<file path="config.mk">
export PLATFORM = ihp-sg13g2
export DESIGN_NAME = pc_next_unit
export DESIGN_NICKNAME = d
export VERILOG_FILES = /design/src/rtl/pc_next_unit.sv
export SDC_FILE = /design/constraint.sdc
export NUM_CORES = 1
export LEC_CHECK = 0
export BUFFER_PORTS_ARGS = -buffer_cell sg13g2_buf_2
export CAP_MARGIN = 20
export CORE_MARGIN = 24
export CORE_UTILIZATION = 45
export CTS_CLUSTER_DIAMETER = 30
export CTS_CLUSTER_SIZE = 8
export DETAILED_ROUTE_END_ITERATION = 8
export GPL_TIMING_DRIVEN = 0
export MAX_ROUTING_LAYER = Metal4
export RECOVER_POWER = 50
export SYNTH_ARGS = -nofsm -noshare
export SYNTH_HDL_FRONTEND = slang
export SYNTH_SLANG_ARGS = --single-unit
</file>
<file path="constraint.sdc">
create_clock -name clk -period 2.8 [get_ports clk]
set_clock_uncertainty 0.2 [all_clocks]
set_input_delay 0.28 -clock clk [delete_from_list [all_inputs] [get_ports clk]]
set_output_delay 0.28 -clock clk [all_outputs]
set_load 0.005 [all_outputs]
</file>
<file path="src/rtl/pc_next_unit.sv">
// Program-counter stage: sequential flow, JAL, JALR and conditional branches,
// with a single resolution bubble for branch/JALR while the ALU result lands.
module pc_next_unit #(
   parameter int unsigned           WORD_SIZE = 32,
   parameter logic [WORD_SIZE-1:0]  RESET_PC  = '0
) (
   input  logic                 clk,
   input  logic                 reset,
   input  logic                 stall,
   input  logic                 is_branch,
   input  logic                 is_jal,
   input  logic                 is_jalr,
   input  logic [12:0]          br_off,
   input  logic [20:0]          jal_off,
   input  logic                 take_branch,
   input  logic [WORD_SIZE-1:0] alu_out,
   output logic [WORD_SIZE-1:0] pc,
   output logic                 pc_valid,
   output logic [WORD_SIZE-1:0] link_addr,
   output logic                 link_we,
   output logic                 misaligned
);

   typedef enum logic [1:0] {
      RUN,
      WAIT_BR,
      WAIT_JALR
   } state_t;

   state_t               state, state_nxt;
   logic [WORD_SIZE-1:0] target, target_nxt;
   logic [WORD_SIZE-1:0] fallthru, fallthru_nxt;
   logic [WORD_SIZE-1:0] pc_nxt, link_nxt;
   logic                 link_we_nxt, misaligned_nxt;

   logic [WORD_SIZE-1:0] pc_plus4, br_sext, jal_sext, jal_tgt, jalr_tgt, br_res;
   logic                 unused_lsbs;

   // Immediate bit 0 and the JALR result LSB are architecturally forced to zero.
   assign br_sext     = {{(WORD_SIZE-13){br_off[12]}}, br_off[12:1], 1'b0};
   assign jal_sext    = {{(WORD_SIZE-21){jal_off[20]}}, jal_off[20:1], 1'b0};
   assign jalr_tgt    = {alu_out[WORD_SIZE-1:1], 1'b0};
   assign pc_plus4    = pc + WORD_SIZE'(4);
   assign jal_tgt     = pc + jal_sext;
   assign br_res      = take_branch ? target : fallthru;
   assign unused_lsbs = ^{br_off[0], jal_off[0], alu_out[0]};

   assign pc_valid = (state == RUN);

   always_comb begin
      state_nxt      = state;
      pc_nxt         = pc;
      target_nxt     = target;
      fallthru_nxt   = fallthru;
      link_nxt       = link_addr;
      link_we_nxt    = 1'b0;
      misaligned_nxt = misaligned;
      case (state)
         RUN: begin
            if (!stall) begin
               if (is_jal) begin
                  pc_nxt      = jal_tgt;
                  link_nxt    = pc_plus4;
                  link_we_nxt = 1'b1;
                  if (jal_tgt[1]) misaligned_nxt = 1'b1;
               end else if (is_jalr) begin
                  link_nxt    = pc_plus4;
                  link_we_nxt = 1'b1;
                  state_nxt   = WAIT_JALR;
               end else if (is_branch) begin
                  target_nxt   = pc + br_sext;
                  fallthru_nxt = pc_plus4;
                  state_nxt    = WAIT_BR;
               end else begin
                  pc_nxt = pc_plus4;
               end
            end
         end
         WAIT_BR: begin
            // Not-taken is sequential flow and never flags misalignment.
            pc_nxt    = br_res;
            state_nxt = RUN;
            if (take_branch && target[1]) misaligned_nxt = 1'b1;
         end
         WAIT_JALR: begin
            pc_nxt    = jalr_tgt;
            state_nxt = RUN;
            if (jalr_tgt[1]) misaligned_nxt = 1'b1;
         end
         default: begin
            state_nxt = RUN;
         end
      endcase
   end

   always_ff @(posedge clk) begin
      if (reset) begin
         state      <= RUN;
         pc         <= RESET_PC;
         target     <= '0;
         fallthru   <= '0;
         link_addr  <= '0;
         link_we    <= 1'b0;
         misaligned <= 1'b0;
      end else begin
         state      <= state_nxt;
         pc         <= pc_nxt;
         target     <= target_nxt;
         fallthru   <= fallthru_nxt;
         link_addr  <= link_nxt;
         link_we    <= link_we_nxt;
         misaligned <= misaligned_nxt;
      end
   end

endmodule
</file>
<file path="ihp-sg13g2_excerpts/config.mk">
# Excerpt of ihp-sg13g2/config.mk
# A value set with ?= is a default, which the design's own settings replace.
export DONT_USE_CELLS += \
sg13g2_lgcp_1 \
sg13g2_sighold \
sg13g2_slgcp_1 \
sg13g2_dfrbp_2
export IO_PLACER_V ?= Metal2
export IO_PLACER_H ?= Metal3
export MIN_ROUTING_LAYER    ?= Metal2
export MAX_ROUTING_LAYER    ?= Metal5
</file>
<file path="ihp-sg13g2_excerpts/tech.lef">
# Excerpt of ihp-sg13g2/lef/sg13g2_tech.lef
LAYER Metal1
  TYPE ROUTING ;
  DIRECTION HORIZONTAL ;
  PITCH 0.42 ;
  WIDTH 0.16 ;
END Metal1
LAYER Metal2
  TYPE ROUTING ;
  DIRECTION VERTICAL ;
  PITCH 0.48 ;
  WIDTH 0.20 ;
END Metal2
LAYER Metal3
  TYPE ROUTING ;
  DIRECTION HORIZONTAL ;
  PITCH 0.42 ;
  WIDTH 0.20 ;
END Metal3
LAYER Metal4
  TYPE ROUTING ;
  DIRECTION VERTICAL ;
  PITCH 0.48 ;
  WIDTH 0.20 ;
END Metal4
LAYER Metal5
  TYPE ROUTING ;
  DIRECTION HORIZONTAL ;
  PITCH 0.42 ;
  WIDTH 0.20 ;
END Metal5
# Excerpt of ihp-sg13g2/lef/sg13g2_stdcell.lef
SITE CoreSite
  CLASS CORE ;
  SIZE 0.48 BY 3.78 ;
END CoreSite
</file>
<file path="ihp-sg13g2_excerpts/setRC.tcl">
# Excerpt of ihp-sg13g2/setRC.tcl
# Resistance in kohm and capacitance in pF, per um of wire. Final timing uses extracted values instead.
set_layer_rc -layer Metal2 -resistance 2.53519E-03 -capacitance 1.69121E-04
set_layer_rc -layer Metal3 -resistance 1.54329E-03 -capacitance 1.82832E-04
set_layer_rc -layer Metal4 -resistance 6.31424E-04 -capacitance 1.66454E-04
set_layer_rc -layer Metal5 -resistance 6.84051E-04 -capacitance 8.57431E-05
set_wire_rc -signal -resistance 2.07259E-03 -capacitance 1.73072E-04
set_wire_rc -clock -resistance 2.48603E-03 -capacitance 1.44812E-04
</file>
<file path="ihp-sg13g2_excerpts/cells.lib">
/* Excerpt of the cell library that the flow read, with its values unchanged. Cells: for some kinds
   of gate, the type with the most instances after synthesis of the first run. It also covers part
   of the worst setup path after layout of the first run. Some of that path's arcs have their delay
   table, with only the index points near the path's slews and loads. Of an arc's conditions, only
   those that set its delay on the path are kept. The other tables are samples, cut to their first
   index points. Other cells, attributes and tables are omitted. */
/* ihp-sg13g2/lib/sg13g2_stdcell_typ_1p20V_25C.lib */
library (sg13g2_stdcell_typ_1p20V_25C) {
  delay_model : table_lookup;
  capacitive_load_unit (1,pf);
  leakage_power_unit : "1pW";
  time_unit : "1ns";
  voltage_unit : "1V";
  nom_temperature : 25;
  nom_voltage : 1.2;
  operating_conditions (sg13g2_stdcell_typ_1p20V_25C) {
    process : 1;
    temperature : 25;
    voltage : 1.2;
  }
  power_lut_template (POWER_7x7ds1) {
    variable_1 : input_transition_time;
    variable_2 : total_output_net_capacitance;
  }
  lu_table_template (TIMING_DELAY_7x7ds1) {
    variable_1 : input_net_transition;
    variable_2 : total_output_net_capacitance;
  }
  power_lut_template (passive_POWER_7x1ds1) {
    variable_1 : input_transition_time;
  }
  cell (sg13g2_a21o_1) {
    area : 12.7008;
    pin (X) {
      direction : "output";
      function : "((A1*A2)+B1)";
      timing () {
        related_pin : "A2";
        timing_sense : positive_unate;
        timing_type : combinational;
        when : "!B1";
        cell_fall (TIMING_DELAY_7x7ds1) {
          index_1 ("0.0186, 0.0966, 0.174");
          index_2 ("0.001, 0.0234");
          values ( \
            "0.100553, 0.165033", \
            "0.131804, 0.196942", \
            "0.153553, 0.220067" \
          );
        }
      }
    }
    pin (A1) {
      direction : "input";
      capacitance : 0.00271758;
    }
    pin (A2) {
      direction : "input";
      capacitance : 0.00280734;
    }
    pin (B1) {
      direction : "input";
      capacitance : 0.00263163;
    }
  }
  cell (sg13g2_a21oi_1) {
    area : 9.072;
    cell_leakage_power : 114.477;
    pin (Y) {
      direction : "output";
      function : "!((A1*A2)+B1)";
    }
    pin (A1) {
      direction : "input";
      capacitance : 0.00301392;
    }
    pin (A2) {
      direction : "input";
      capacitance : 0.00304949;
    }
    pin (B1) {
      direction : "input";
      capacitance : 0.00287829;
    }
  }
  cell (sg13g2_and3_1) {
    area : 12.7008;
    pin (X) {
      direction : "output";
      function : "(A*B*C)";
      timing () {
        related_pin : "C";
        timing_sense : positive_unate;
        timing_type : combinational;
        cell_fall (TIMING_DELAY_7x7ds1) {
          index_1 ("0.0186, 0.0966");
          index_2 ("0.001, 0.0234");
          values ( \
            "0.0691248, 0.127808", \
            "0.107598, 0.167" \
          );
        }
      }
    }
    pin (A) {
      direction : "input";
      capacitance : 0.00253572;
    }
    pin (B) {
      direction : "input";
      capacitance : 0.00251441;
    }
    pin (C) {
      direction : "input";
      capacitance : 0.00252248;
    }
  }
  cell (sg13g2_buf_1) {
    area : 7.2576;
    cell_leakage_power : 110.317;
    pin (X) {
      direction : "output";
      function : "A";
    }
    pin (A) {
      direction : "input";
      capacitance : 0.00226339;
    }
  }
  cell (sg13g2_dfrbpq_1) {
    area : 48.9888;
    cell_leakage_power : 510.516;
    pin (Q) {
      direction : "output";
      function : "IQ";
    }
    pin (CLK) {
      direction : "input";
      capacitance : 0.00276968;
      internal_power () {
        rise_power (passive_POWER_7x1ds1) {
          index_1 ("0.0186, 0.0966");
          values ( \
            "0.0110468, 0.0106605" \
          );
        }
      }
    }
    pin (D) {
      direction : "input";
      capacitance : 0.00141962;
    }
    pin (RESET_B) {
      direction : "input";
      capacitance : 0.00508666;
    }
    ff (IQ,IQN) {
      clear : "RESET_B'";
      clocked_on : "CLK";
      next_state : "D";
    }
  }
  cell (sg13g2_nand2_1) {
    area : 7.2576;
    cell_leakage_power : 81.2456;
    pin (Y) {
      direction : "output";
      function : "!(A*B)";
    }
    pin (A) {
      direction : "input";
      capacitance : 0.00288593;
    }
    pin (B) {
      direction : "input";
      capacitance : 0.00297812;
    }
  }
  cell (sg13g2_nand2b_1) {
    area : 9.072;
    pin (Y) {
      direction : "output";
      function : "!(!A_N*B)";
      timing () {
        related_pin : "A_N";
        timing_sense : positive_unate;
        timing_type : combinational;
        cell_rise (TIMING_DELAY_7x7ds1) {
          index_1 ("0.0966, 0.174");
          index_2 ("0.001, 0.0234, 0.039");
          values ( \
            "0.0854411, 0.151485, 0.195193", \
            "0.106475, 0.173123, 0.216762" \
          );
        }
      }
    }
    pin (A_N) {
      direction : "input";
      capacitance : 0.00224218;
    }
    pin (B) {
      direction : "input";
      capacitance : 0.00302537;
    }
  }
  cell (sg13g2_nor2_1) {
    area : 7.2576;
    cell_leakage_power : 82.9235;
    pin (Y) {
      direction : "output";
      function : "!(A+B)";
      internal_power () {
        related_pin : "B";
        rise_power (POWER_7x7ds1) {
          index_1 ("0.0186, 0.0966, 0.174");
          index_2 ("0.001, 0.0234, 0.039");
          values ( \
            "0.00214703, 0.00254861, 0.00255102", \
            "0.00206685, 0.00230515, 0.00233929", \
            "0.00221496, 0.00228389, 0.00230219" \
          );
        }
      }
    }
    pin (A) {
      direction : "input";
      capacitance : 0.00304068;
    }
    pin (B) {
      direction : "input";
      capacitance : 0.00291906;
    }
  }
  cell (sg13g2_nor4_2) {
    area : 21.7728;
    pin (Y) {
      direction : "output";
      function : "!(A+B+C+D)";
      timing () {
        related_pin : "D";
        timing_sense : negative_unate;
        timing_type : combinational;
        cell_rise (TIMING_DELAY_7x7ds1) {
          index_1 ("0.0966, 0.174");
          index_2 ("0.001, 0.0468");
          values ( \
            "0.0865372, 0.365531", \
            "0.10441, 0.392836" \
          );
        }
      }
    }
    pin (A) {
      direction : "input";
      capacitance : 0.00575888;
    }
    pin (B) {
      direction : "input";
      capacitance : 0.00571716;
    }
    pin (C) {
      direction : "input";
      capacitance : 0.00567206;
    }
    pin (D) {
      direction : "input";
      capacitance : 0.00553397;
    }
  }
  cell (sg13g2_o21ai_1) {
    area : 9.072;
    pin (Y) {
      direction : "output";
      function : "!((A1+A2)*B1)";
      timing () {
        related_pin : "A2";
        timing_sense : negative_unate;
        timing_type : combinational;
        cell_fall (TIMING_DELAY_7x7ds1) {
          index_1 ("0.0186, 0.0966");
          index_2 ("0.001, 0.0234");
          values ( \
            "0.0393224, 0.133673", \
            "0.0625656, 0.168741" \
          );
        }
      }
    }
    pin (A1) {
      direction : "input";
      capacitance : 0.00337155;
    }
    pin (A2) {
      direction : "input";
      capacitance : 0.0033406;
    }
    pin (B1) {
      direction : "input";
      capacitance : 0.00320963;
    }
  }
}
</file>
# The excerpt's cells in the synthesized netlist of the first run
synth_cells_by_type:
  columns: ["cell_type", "count", "total_area_um2"]
  rows:
  - ["nor2_1", 222, 1611.2]
  - ["nand2_1", 154, 1117.7]
  - ["dfrbpq_1", 131, 6417.5]
  - ["buf_1", 102, 740.3]
  - ["a21oi_1", 97, 880.0]
  - ["o21ai_1", 93, 843.7]
  - ["nand2b_1", 20, 181.4]
  - ["a21o_1", 18, 228.6]
  - ["and3_1", 10, 127.0]
  - ["nor4_2", 4, 87.1]
  - ["types not in the excerpt (26)", 495, 5724.4]
  - ["total", 1346, 17958.9]

# Worst setup path after layout of the first run, arc by arc
# Loads are pin plus wire capacitance. Wire resistance can move a delay away from a plain table lookup.
layout_launch:
  path_kind: "input to register"
  input_arrival_ns: 0.2800
layout_path_arcs:
  columns: ["cell_type", "pins", "edges", "input_wire_delay_ns", "input_slew_ns", "output_load_pF", "arc_delay_ns", "out_arrival_ns"]
  rows:
  - ["dlygate4sd3_1", "A->X", "fall->fall", 0.0000, 0.0001, 0.0044, 0.3604, 0.6404]
  - ["buf_4", "A->X", "fall->fall", 0.0000, 0.0406, 0.0348, 0.0962, 0.7367]
  - ["and3_1", "C->X", "fall->fall", 0.0004, 0.0404, 0.0078, 0.0978, 0.8349]
  - ["o21ai_1", "A2->Y", "fall->rise", 0.0001, 0.0356, 0.0290, 0.2624, 1.0973]
  - ["a221oi_1", "B2->Y", "rise->fall", 0.0007, 0.3088, 0.0058, 0.1546, 1.2527]
  - ["buf_2", "A->X", "fall->fall", 0.0001, 0.1072, 0.0324, 0.1433, 1.3961]
  - ["a221oi_1", "A2->Y", "fall->rise", 0.0010, 0.0632, 0.0051, 0.1728, 1.5700]
  - ["a221oi_1", "C1->Y", "rise->fall", 0.0000, 0.1317, 0.0089, 0.0857, 1.6557]
  - ["nor4_2", "D->Y", "fall->rise", 0.0002, 0.1007, 0.0193, 0.1992, 1.8550]
  - ["buf_2", "A->X", "rise->rise", 0.0004, 0.2177, 0.0265, 0.1683, 2.0238]
  - ["buf_1", "A->X", "rise->rise", 0.0003, 0.0684, 0.0403, 0.1839, 2.2080]
  - ["nand2b_1", "A_N->Y", "rise->rise", 0.0006, 0.1694, 0.0103, 0.1328, 2.3414]
  - ["o21ai_1", "A2->Y", "rise->fall", 0.0001, 0.0631, 0.0130, 0.1066, 2.4481]
  - ["a21o_1", "A2->X", "fall->fall", 0.0002, 0.0946, 0.0048, 0.1422, 2.5905]
  - ["a221oi_1", "B1->Y", "fall->rise", 0.0000, 0.0334, 0.0023, 0.1121, 2.7026]
layout_capture:
  t_arrival_ns: 2.7026
  required_ns: 2.8315
  setup_slack_ns: 0.1288

==> results.toml, run 1 <==
[setup_path]
crit_start = "jal_off[1]"
critPathBufInv = 5
max_stage_delay_ns = 0.36
critPathMostFrequentCell = "a221oi_1"
crit_path_end_kind = "flop"
critPathSlowestCell = "dlygate4sd3_1"
r2r-start = "state[1]"
crit_type = "in -> reg"
crit_fanout = 8
critPathLaunchType = "input port"
worstPathCellList = "dlygate4sd3_1 > buf_4 > and3_1 > o21ai_1 > a221oi_1 > buf_2 > a221oi_1 > a221oi_1 > nor4_2 > buf_2 > buf_1 > nand2b_1 > o21ai_1 > a21o_1 > a221oi_1"
worst_ep_required_time_ns = 2.83
cp_top_family = "compound AO/OA/AOI/OAI gates"
cp.arrival_ns = 2.70

[clocking]
numCtsBuffers = 49
htree_levels = 5
clock_latency_ns = 0.37
cts_tree = "built"
cts_sinks = 131
clockBufferDepth = 3
cts_root_buf = "buf_8"
path_clk_slew_ns = 0.03

[placed_design]
dp.cells = 1684
port_buffers = 120
dp_hpwl_mm = 45.0
place_congestion = 0.648

[synth]
synth_cells = 1346
synth-main-ff-cell = "dfrbpq_1"
syn_area_mm2 = 0.0180
yosysMostFrequentCell = "nor2_1"
yosysSeqAreaShare_pct = 35.7
synth_top_area_share_pct = 35.7
synth.largest_area_cell = "dfrbpq_1"
yosys_warnings = 1
ys_types = 36
synth.avg_cell_area_um2 = 13.3
synth_common_cells = "222 x nor2_1, 154 x nand2_1, 131 x dfrbpq_1, 102 x buf_1, 97 x a21oi_1"
yosys-top-cells-area = "dfrbpq_1 36%, nor2_1 9.0%, xnor2_1 6.3%"
postSynthRegisterBits = 131

[finish]
final_util_pct = 56.5
fillers = 2335
n_antenna_cell = 0
seq_area_mm2 = 0.00642
layout-drive-gt1-share_pct = 8.40
stdcell_count = 1750
fin_nets = 1822
area_delta_synth_final_pct = 23.5
multi_input_area_mm2 = 0.0102

[routing]
metal3WireLength_mm = 26.1
via_per_inst = 6.14
wl_metal4_mm = 3.62
drc_errors = 0
first_pass_iters = 5
drt-initial-drc-count = 835
wirelength_metal2_mm = 24.6
wl_mm = 54.3
num_vias = 10700
drt-wirelength-per-cell_um = 31.0
ant_nets = 0

[global_routing]
track_usage_pct = 15.9
grt_pass1_vias = 10700
grt_overflow_total = 0
grt_pass1_wl_mm = 79.0
grt_start_max_net_pins = 17
antenna_found_initial = 0

[sta]
rsz0062_at_grt = "false"
slew_violations = 0
max_freq_mhz = 374
finalCritPeriodShare_pct = 95.4
whs_ns = 0.0166
setup_viol = 0
min_period_ns = 2.67
drv_fanout = 1
hold_violations = 0
max_slew_margin_pct = 86.0
worst_pin_slew_ns = 0.352

[die]
taps = 0
floorplan.initialDensity_pct = 45.8
fp.coreArea_mm2 = 0.0392
fp.dieW_um = 248
rows = 52
die_y_um = 248
dieArea_mm2 = 0.0614
ios = 140

[power_and_ir_drop]
power_density_mw_per_mm2 = 274
peakVddDrop_mv = 4.84
leakage_nw = 1160

[min_path]
hp-start = "reset"
min_path_type = "in -> reg"

[status]
status = "finished with violations"
violations = "max-fanout violations"

[flow_run]
drv_cap = 0
-- placed cells by master (no fill, tap or decap), drive strengths merged --
cell type / count
or4: 3
a22oi: 48
buf: 399
a21o: 18
mux2: 47
a221oi: 22
nor2b: 10
xnor2: 78
nand3b: 9
nor4: 13
or3: 2
tiehi: 131
a21oi: 98
dlygate4sd3: 4
o21ai: 93
nand2: 155
inv: 46
nand4: 11
xor2: 19
nand3: 49
nor3: 73
and3: 10
dfrbpq: 131
nand2b: 20
nor2: 222
or2: 14
and2: 22
and4: 3
-- worst register-to-register path, stage by stage (launching register included) --
cell and delay [ns]:
dfrbpq_1 0.17, buf_1 0.11, buf_2 0.15, nor2b_1 0.09, buf_1 0.11, buf_1 0.18
nor2_2 0.17, inv_1 0.10, nor2_2 0.13, buf_1 0.13, buf_1 0.19, buf_2 0.15
buf_2 0.15, nand2_1 0.08, a21oi_1 0.15, a21oi_1 0.07, o21ai_1 0.13
-- metal layers --
layer   global-route usage [%]  part of all wire, %
Metal2                    26.2                   45
Metal3                    20.0                   48
Metal4                   0.351                  6.7
Metal5                       -                    0
-- power breakdown --
group          internal [W]  switching (W)  total [W]
registers           0.00265      0.0000341    0.00269
logic              0.000355       0.000595   0.000950
clock network       0.00169       0.000745    0.00244
-- flip-flops by register name, indices dropped and copies added, names as in the netlist --
| signal | cells |
|---|---|
| pc | 32 |
| target | 32 |
| link_we | 1 |
| link_addr | 32 |
| misaligned | 1 |
| state | 2 |
| fallthru | 31 |
-- per-stage QoR --
step | setup TNS [ns] | total power (W) | area, um2 | setup WS (ns)
after global placement | 0 | 0.00358 | 20000 | 0.268
after CTS | 0 | 0.00607 | 22200 | 0.0435
after global routing | 0 | 0.00628 | 22200 | 0.00749
after floorplan | 0 | 0.00329 | 18900 | 0.695
after detailed placement | -1.68 | 0.00364 | 20600 | -0.159
final | 0 | 0.00608 | 22200 | 0.129
-- kinds of logic (layout without fill, tap and decap cells) --
family / after synthesis / in the layout / share of synthesized area (%)
AOI/OAI and AO/OA: 279 / 279 / 15.6
buffers and inverters: 175 / 449 / 7.55
DFF: 131 / 131 / 35.7
other: 1 / 131 / 0.0404
muxes: 47 / 47 / 4.75
xor gates and xnor gates: 97 / 97 / 7.84
and+or+nand+nor: 616 / 616 / 28.5
-- layout make-up --
cell class              count  area share [%]
plain buffers             132            5.04
repair buffers            222            7.90
inverters                  43            1.06
tie cells                 131            4.29
flip-flops and latches    131            28.9
multi-input cells        1039            45.9
clock buffers              49            6.78
clock inverters             3          0.0736
-- final timing paths --
| check | to | slack (ns) | cells past startpoint |
|---|---|---|---|
| max | pc[28] | 0.13 | 15 |
| min | pc[16] | 0.02 | 4 |
| max reg2reg | pc[19] | 0.19 | 16 |
| min reg2reg | misaligned | 0.09 | 2 |
-- timing repair --
action | 4_1_cts | 5_1_grt
endpoints found under the hold margin | 3 | 0
hold buffers | 4 | 0
cloned | 0 | 0
pin swaps | 1 | 7
endpoints found under the setup margin | 18 | 25
gates resized for setup | 3 | 5
setup buffers | 2 | 8
Note: power is estimated with default switching activity, not from simulation.
==> run 2, diff against run 1 <==
Settings changed: SETUP_SLACK_MARGIN set to 0.2.
==> run 2 against run 1 <==
Critical path type is now reg -> reg. Non-clock buffer count rose by 15. Clock power barely moved. The flow still finishes with violations (max-fanout violations). First-iteration DRC count fell by 2.0%. Via count rose by 0.29%.
==> results.toml, run 2 (synthesis gave the netlist of run 1 again) <==
[die]
ios = 140
rows = 52
taps = 0
dieArea_mm2 = 0.0614
die_y_um = 248
fp.dieW_um = 248
floorplan.initialDensity_pct = 45.8
fp.coreArea_mm2 = 0.0392

[routing]
wl_mm = 54.6
wirelength_metal2_mm = 25.0
num_vias = 10800
metal3WireLength_mm = 26.3
drt-wirelength-per-cell_um = 31.0
dr.max_layer_used = "Metal4"
drc_errors = 0
via_per_inst = 6.10
first_pass_iters = 5
ant_nets = 0
drt-initial-drc-count = 818
wl_metal4_mm = 3.43

[finish]
fin_nets = 1837
stdcell_count = 1765
layout_commonest_cell = "buf_1"
reg.largest.list = "link_addr (32), pc (32), target (32)"
mostFrequentLayoutCells = "261 x buf_1, 216 x nor2_1, 153 x nand2_1"
area_delta_synth_final_pct = 24.6
n_antenna_cell = 0
layout-drive-gt1-share_pct = 9.75

[clocking]
path_clk_slew_ns = 0.03
clock_latency_ns = 0.37
cts_root_buf = "buf_8"
cts_sinks = 131
numCtsBuffers = 49
htree_levels = 5
clockBufferDepth = 3
cts_tree = "built"

[sta]
rsz0062_at_grt = "true"
max_slew_margin_pct = 85.1
finalCritPeriodShare_pct = 92.5
setup_viol = 0
drv_fanout = 1
max_freq_mhz = 386
min_period_ns = 2.59
hold_violations = 0
slew_violations = 0
worst_pin_slew_ns = 0.373

[global_routing]
grt_pass1_wl_mm = 79.2
antenna_found_initial = 0
grt_overflow_total = 0
grt_start_max_net_pins = 17
track_usage_pct = 15.9
grt_pass1_vias = 10700

[setup_path]
crit_fanout = 8
worst_ep_required_time_ns = 2.82
r2r_cells = 16
crit_type = "reg -> reg"
r2r-start = "state[1]"
cp.arrival_ns = 2.61
crit_path_end_kind = "flop"
r2r_setup_slack_ns = 0.21
critPathLaunchType = "flop"
worstReg2RegEnd = "pc[19]"

[min_path]
hold_depth = 4
min_path_type = "in -> reg"
hp-start = "reset"
min_to = "pc[16]"

[status]
violations = "max-fanout violations"
status = "finished with violations"

[placed_design]
dp_hpwl_mm = 45.0
place_congestion = 0.648
dp.cells = 1684
port_buffers = 120

[power_and_ir_drop]
finalPower_w = 0.00610
peakVddDrop_mv = 5.59
leakage_nw = 1150
power_density_mw_per_mm2 = 273

[flow_run]
drv_cap = 0
run 2: cell count changes in the layout (fill, tap and decap cells not counted):
cell and change:
inv_4 +1, nor3_1 -2, buf_1 -2, nor2_1 -3, buf_4 +2, nor3_2 +2
a21oi_2 +1, a21oi_1 -1, buf_2 +15, nand2_2 +1, inv_1 -1, nor2_2 +3
nand2_1 -1
run 2: cell type report:
type	instances	area, um2
clock inverter	3	16.3
fill	2326	16900
clock buffer	49	1500
tie	131	951
timing repair buffer	237	1890
sequential	131	6420
buffer	132	1130
inverter	43	241
multi-input combinational	1039	10200
run 2: how the worst max path moves through the flow:
stage               cells past startpoint       start  endpoint  slack (ns)
detailed placement                     14    state[1]    pc[30]       -0.16
finish                                 16    state[1]    pc[19]        0.21
floorplan                              14       pc[2]    pc[30]        0.69
global route                           16    state[1]    pc[19]        0.09
global placement                       13  jal_off[1]    pc[31]        0.27
CTS                                    14       pc[4]    pc[24]        0.20
run 2: metal layers:
layer	vias to the layer above	GRT usage, %
Metal5	-	-
Metal2	4975	26.2
Metal3	421	20.0
Metal1	5374	-
Metal4	0	0.443
run 2: timing repair:
action                                  in CTS  in global routing
endpoints found under the setup margin      36                 33
gates resized for setup                      8                 25
pin swaps                                    6                 16
hold endpoints to repair                     3                  0
setup buffers                                6                 19
cloned                                       0                  0
hold buffers                                 4                  0
run 2: critical path, stage by stage, from the launching register on:
cell	delay, ns
dfrbpq_1	0.17
buf_1	0.12
buf_1	0.21
nor2b_1	0.07
buf_1	0.11
buf_2	0.15
nor2_2	0.15
inv_1	0.10
nor2_2	0.14
buf_1	0.15
buf_2	0.15
buf_2	0.13
buf_2	0.15
nand2_1	0.08
a21oi_1	0.14
a21oi_1	0.07
o21ai_1	0.13
run 2: through the flow:
| step | instance area, um2 | hold WS, ns | TNS, ns | setup slack, ns | util (%) |
|---|---|---|---|---|---|
| 2_1_floorplan | 18900 | 0.0665 | 0 | 0.695 | - |
| 3_3_place_gp | 20000 | 0.0767 | 0 | 0.268 | 50.9 |
| 3_5_place_dp | 20600 | 0.0838 | -1.68 | -0.159 | 52.6 |
| 4_1_cts | 22300 | 0.00938 | 0 | 0.202 | 56.8 |
| 5_1_grt | 22400 | 0.0344 | 0 | 0.0888 | 57.0 |
| 6_report | 22400 | 0.0174 | 0 | 0.211 | 57.0 |
run 2: report_power, final:
group | internal [W] | total, W | switching, W
clock network | 0.00169 | 0.00244 | 0.000746
registers | 0.00265 | 0.00269 | 0.0000342
logic | 0.000368 | 0.000973 | 0.000605
total | 0.00472 | 0.00610 | 0.00139
==> run 3, diff against run 2 <==
Settings changed: GPL_TIMING_DRIVEN 0 to unset.
==> run 3 against run 2 <==
The run still ends with max-fanout violations unresolved. Sequential power barely moved. Final area shrank 3.9%. Register-to-register slack better by 0.21 ns. Worst hold slack improved by 0.021 ns.
==> results.toml, run 3 (synthesis gave the netlist of run 1 again) <==
[status]
status = "finished with violations"
violations = "max-fanout violations"

[die]
ios = 140
fp.dieW_um = 248
dieArea_mm2 = 0.0614
die_y_um = 248
rows = 52
taps = 0
floorplan.initialDensity_pct = 45.8
fp.coreArea_mm2 = 0.0392

[sta]
drv_fanout = 1
max_slew_margin_pct = 81.5
worst_pin_slew_ns = 0.464
hold_violations = 0
rsz0062_at_grt = "true"
setup_viol = 0
slew_violations = 0
tns_ns = 0
min_period_ns = 2.42
finalCritPeriodShare_pct = 86.4
max_freq_mhz = 413

[global_routing]
grt_pass1_wl_mm = 69.7
track_usage_pct = 13.6
grt_pass1_vias = 10200
grt_start_max_net_pins = 17
antenna_found_initial = 0
grt_overflow_total = 0

[power_and_ir_drop]
leakage_nw = 1200
power_density_mw_per_mm2 = 278
finalPower_w = 0.00598
peakVddDrop_mv = 6.09

[routing]
wl_mm = 46.1
drt-initial-drc-count = 591
via_per_inst = 5.95
ant_nets = 0
first_pass_iters = 5
drt-wirelength-per-cell_um = 27.6
num_vias = 9942
drc_errors = 0

[setup_path]
cp.arrival_ns = 2.45
critPathSlowestCell = "dlygate4sd3_1"
worstPathCellList = "dlygate4sd3_1 > buf_2 > a21oi_1 > a21o_1 > a221oi_1 > nor4_2 > nor2_1 > a221oi_1 > buf_1 > mux2_1 > xnor2_1 > nand2_1 > a21oi_1"
cp_top_family = "buffers and inverters"
crit_path_end_kind = "flop"
crit_type = "in -> reg"
worst_ep_required_time_ns = 2.83
max_stage_delay_ns = 0.36
critPathLaunchType = "input port"
crit_fanout = 7
critPathBufInv = 3

[finish]
mostFrequentLayoutCells = "222 x nor2_1, 197 x buf_1, 154 x nand2_1"
layout_commonest_cell = "nor2_1"
area_delta_synth_final_pct = 19.7
fin_nets = 1744
n_antenna_cell = 0
layout-drive-gt1-share_pct = 7.83
reg.largest.list = "link_addr (32), pc (32), target (32)"

[clocking]
numCtsBuffers = 49
clockBufferDepth = 3
clock_latency_ns = 0.38
cts_root_buf = "buf_8"
cts_sinks = 131
path_clk_slew_ns = 0.02
cts_tree = "built"
htree_levels = 5

[placed_design]
place_congestion = 0.646
port_buffers = 136
dp_hpwl_mm = 37.4

[min_path]
min_path_type = "in -> reg"

[flow_run]
drv_cap = 0
==> run 3: final cells by class <==
type / count / area, um2
clock buffers: 49 / 1500
clock inverters: 3 / 16.3
fillers: 2331 / 17700
inverters: 43 / 236
multi-input cells: 1039 / 10200
flip-flops and latches: 131 / 6420
tie cells: 131 / 951
repair buffers: 276 / 2200
==> run 3: routing by layer <==
metal | wire [um] | up-vias | track usage, %
Metal1 | - | 5179 | -
Metal3 | 22700 | 259 | 17.4
Metal2 | 21700 | 4504 | 22.2
Metal5 | 0 | - | -
Metal4 | 1750 | 0 | 0.246
==> run 3: worst min-delay path: cells and delay by family <==
kind / cells / cell delay [ns]
buffers and inverters: 1 / 0.07
XOR/XNOR: 2 / 0.13
AND/OR/NAND/NOR: 1 / 0.04
AO/OA/AOI/OAI: 1 / 0.05
==> run 3: final timing paths <==
path / from / endpoint / slack, ns / depth (start not counted)
worst min-delay path: br_off[2] / target[2] / 0.04 / 5
worst max-delay path: br_off[1] / target[26] / 0.38 / 13
worst min register to register: target[17] / target[17] / 0.09 / 2
worst max register to register: pc[4] / pc[30] / 0.42 / 10
==> run 3: repair_timing <==
action,in CTS,in global routing
endpoints found under the setup margin,0,5
endpoints found under the hold margin,5,0
gates resized for setup,0,1
hold buffers,5,0
setup buffers,0,2
==> run 3: power breakdown <==
group | internal [W] | switching, W
sequential | 0.00265 | 0.0000560
clock | 0.00170 | 0.000730
combinational | 0.000327 | 0.000516
total | 0.00468 | 0.00130
==> run 3: metrics by stage <==
| step | hold WS, ns | util (%) | worst slack [ns] | cells | cell area, um2 |
|---|---|---|---|---|---|
| final | 0.0388 | 54.8 | 0.381 | 1672 | 21500 |
| after floorplan | 0.0665 | - | 0.695 | 1476 | 18900 |
| after CTS | 0.0122 | 55.1 | 0.397 | 1670 | 21600 |
| after global routing | 0.0272 | 54.8 | 0.189 | 1672 | 21500 |
| after global placement | 0.0773 | 51.0 | 0.307 | 1613 | 20000 |
| after detailed placement | 0.0836 | 51.0 | 0.312 | 1613 | 20000 |
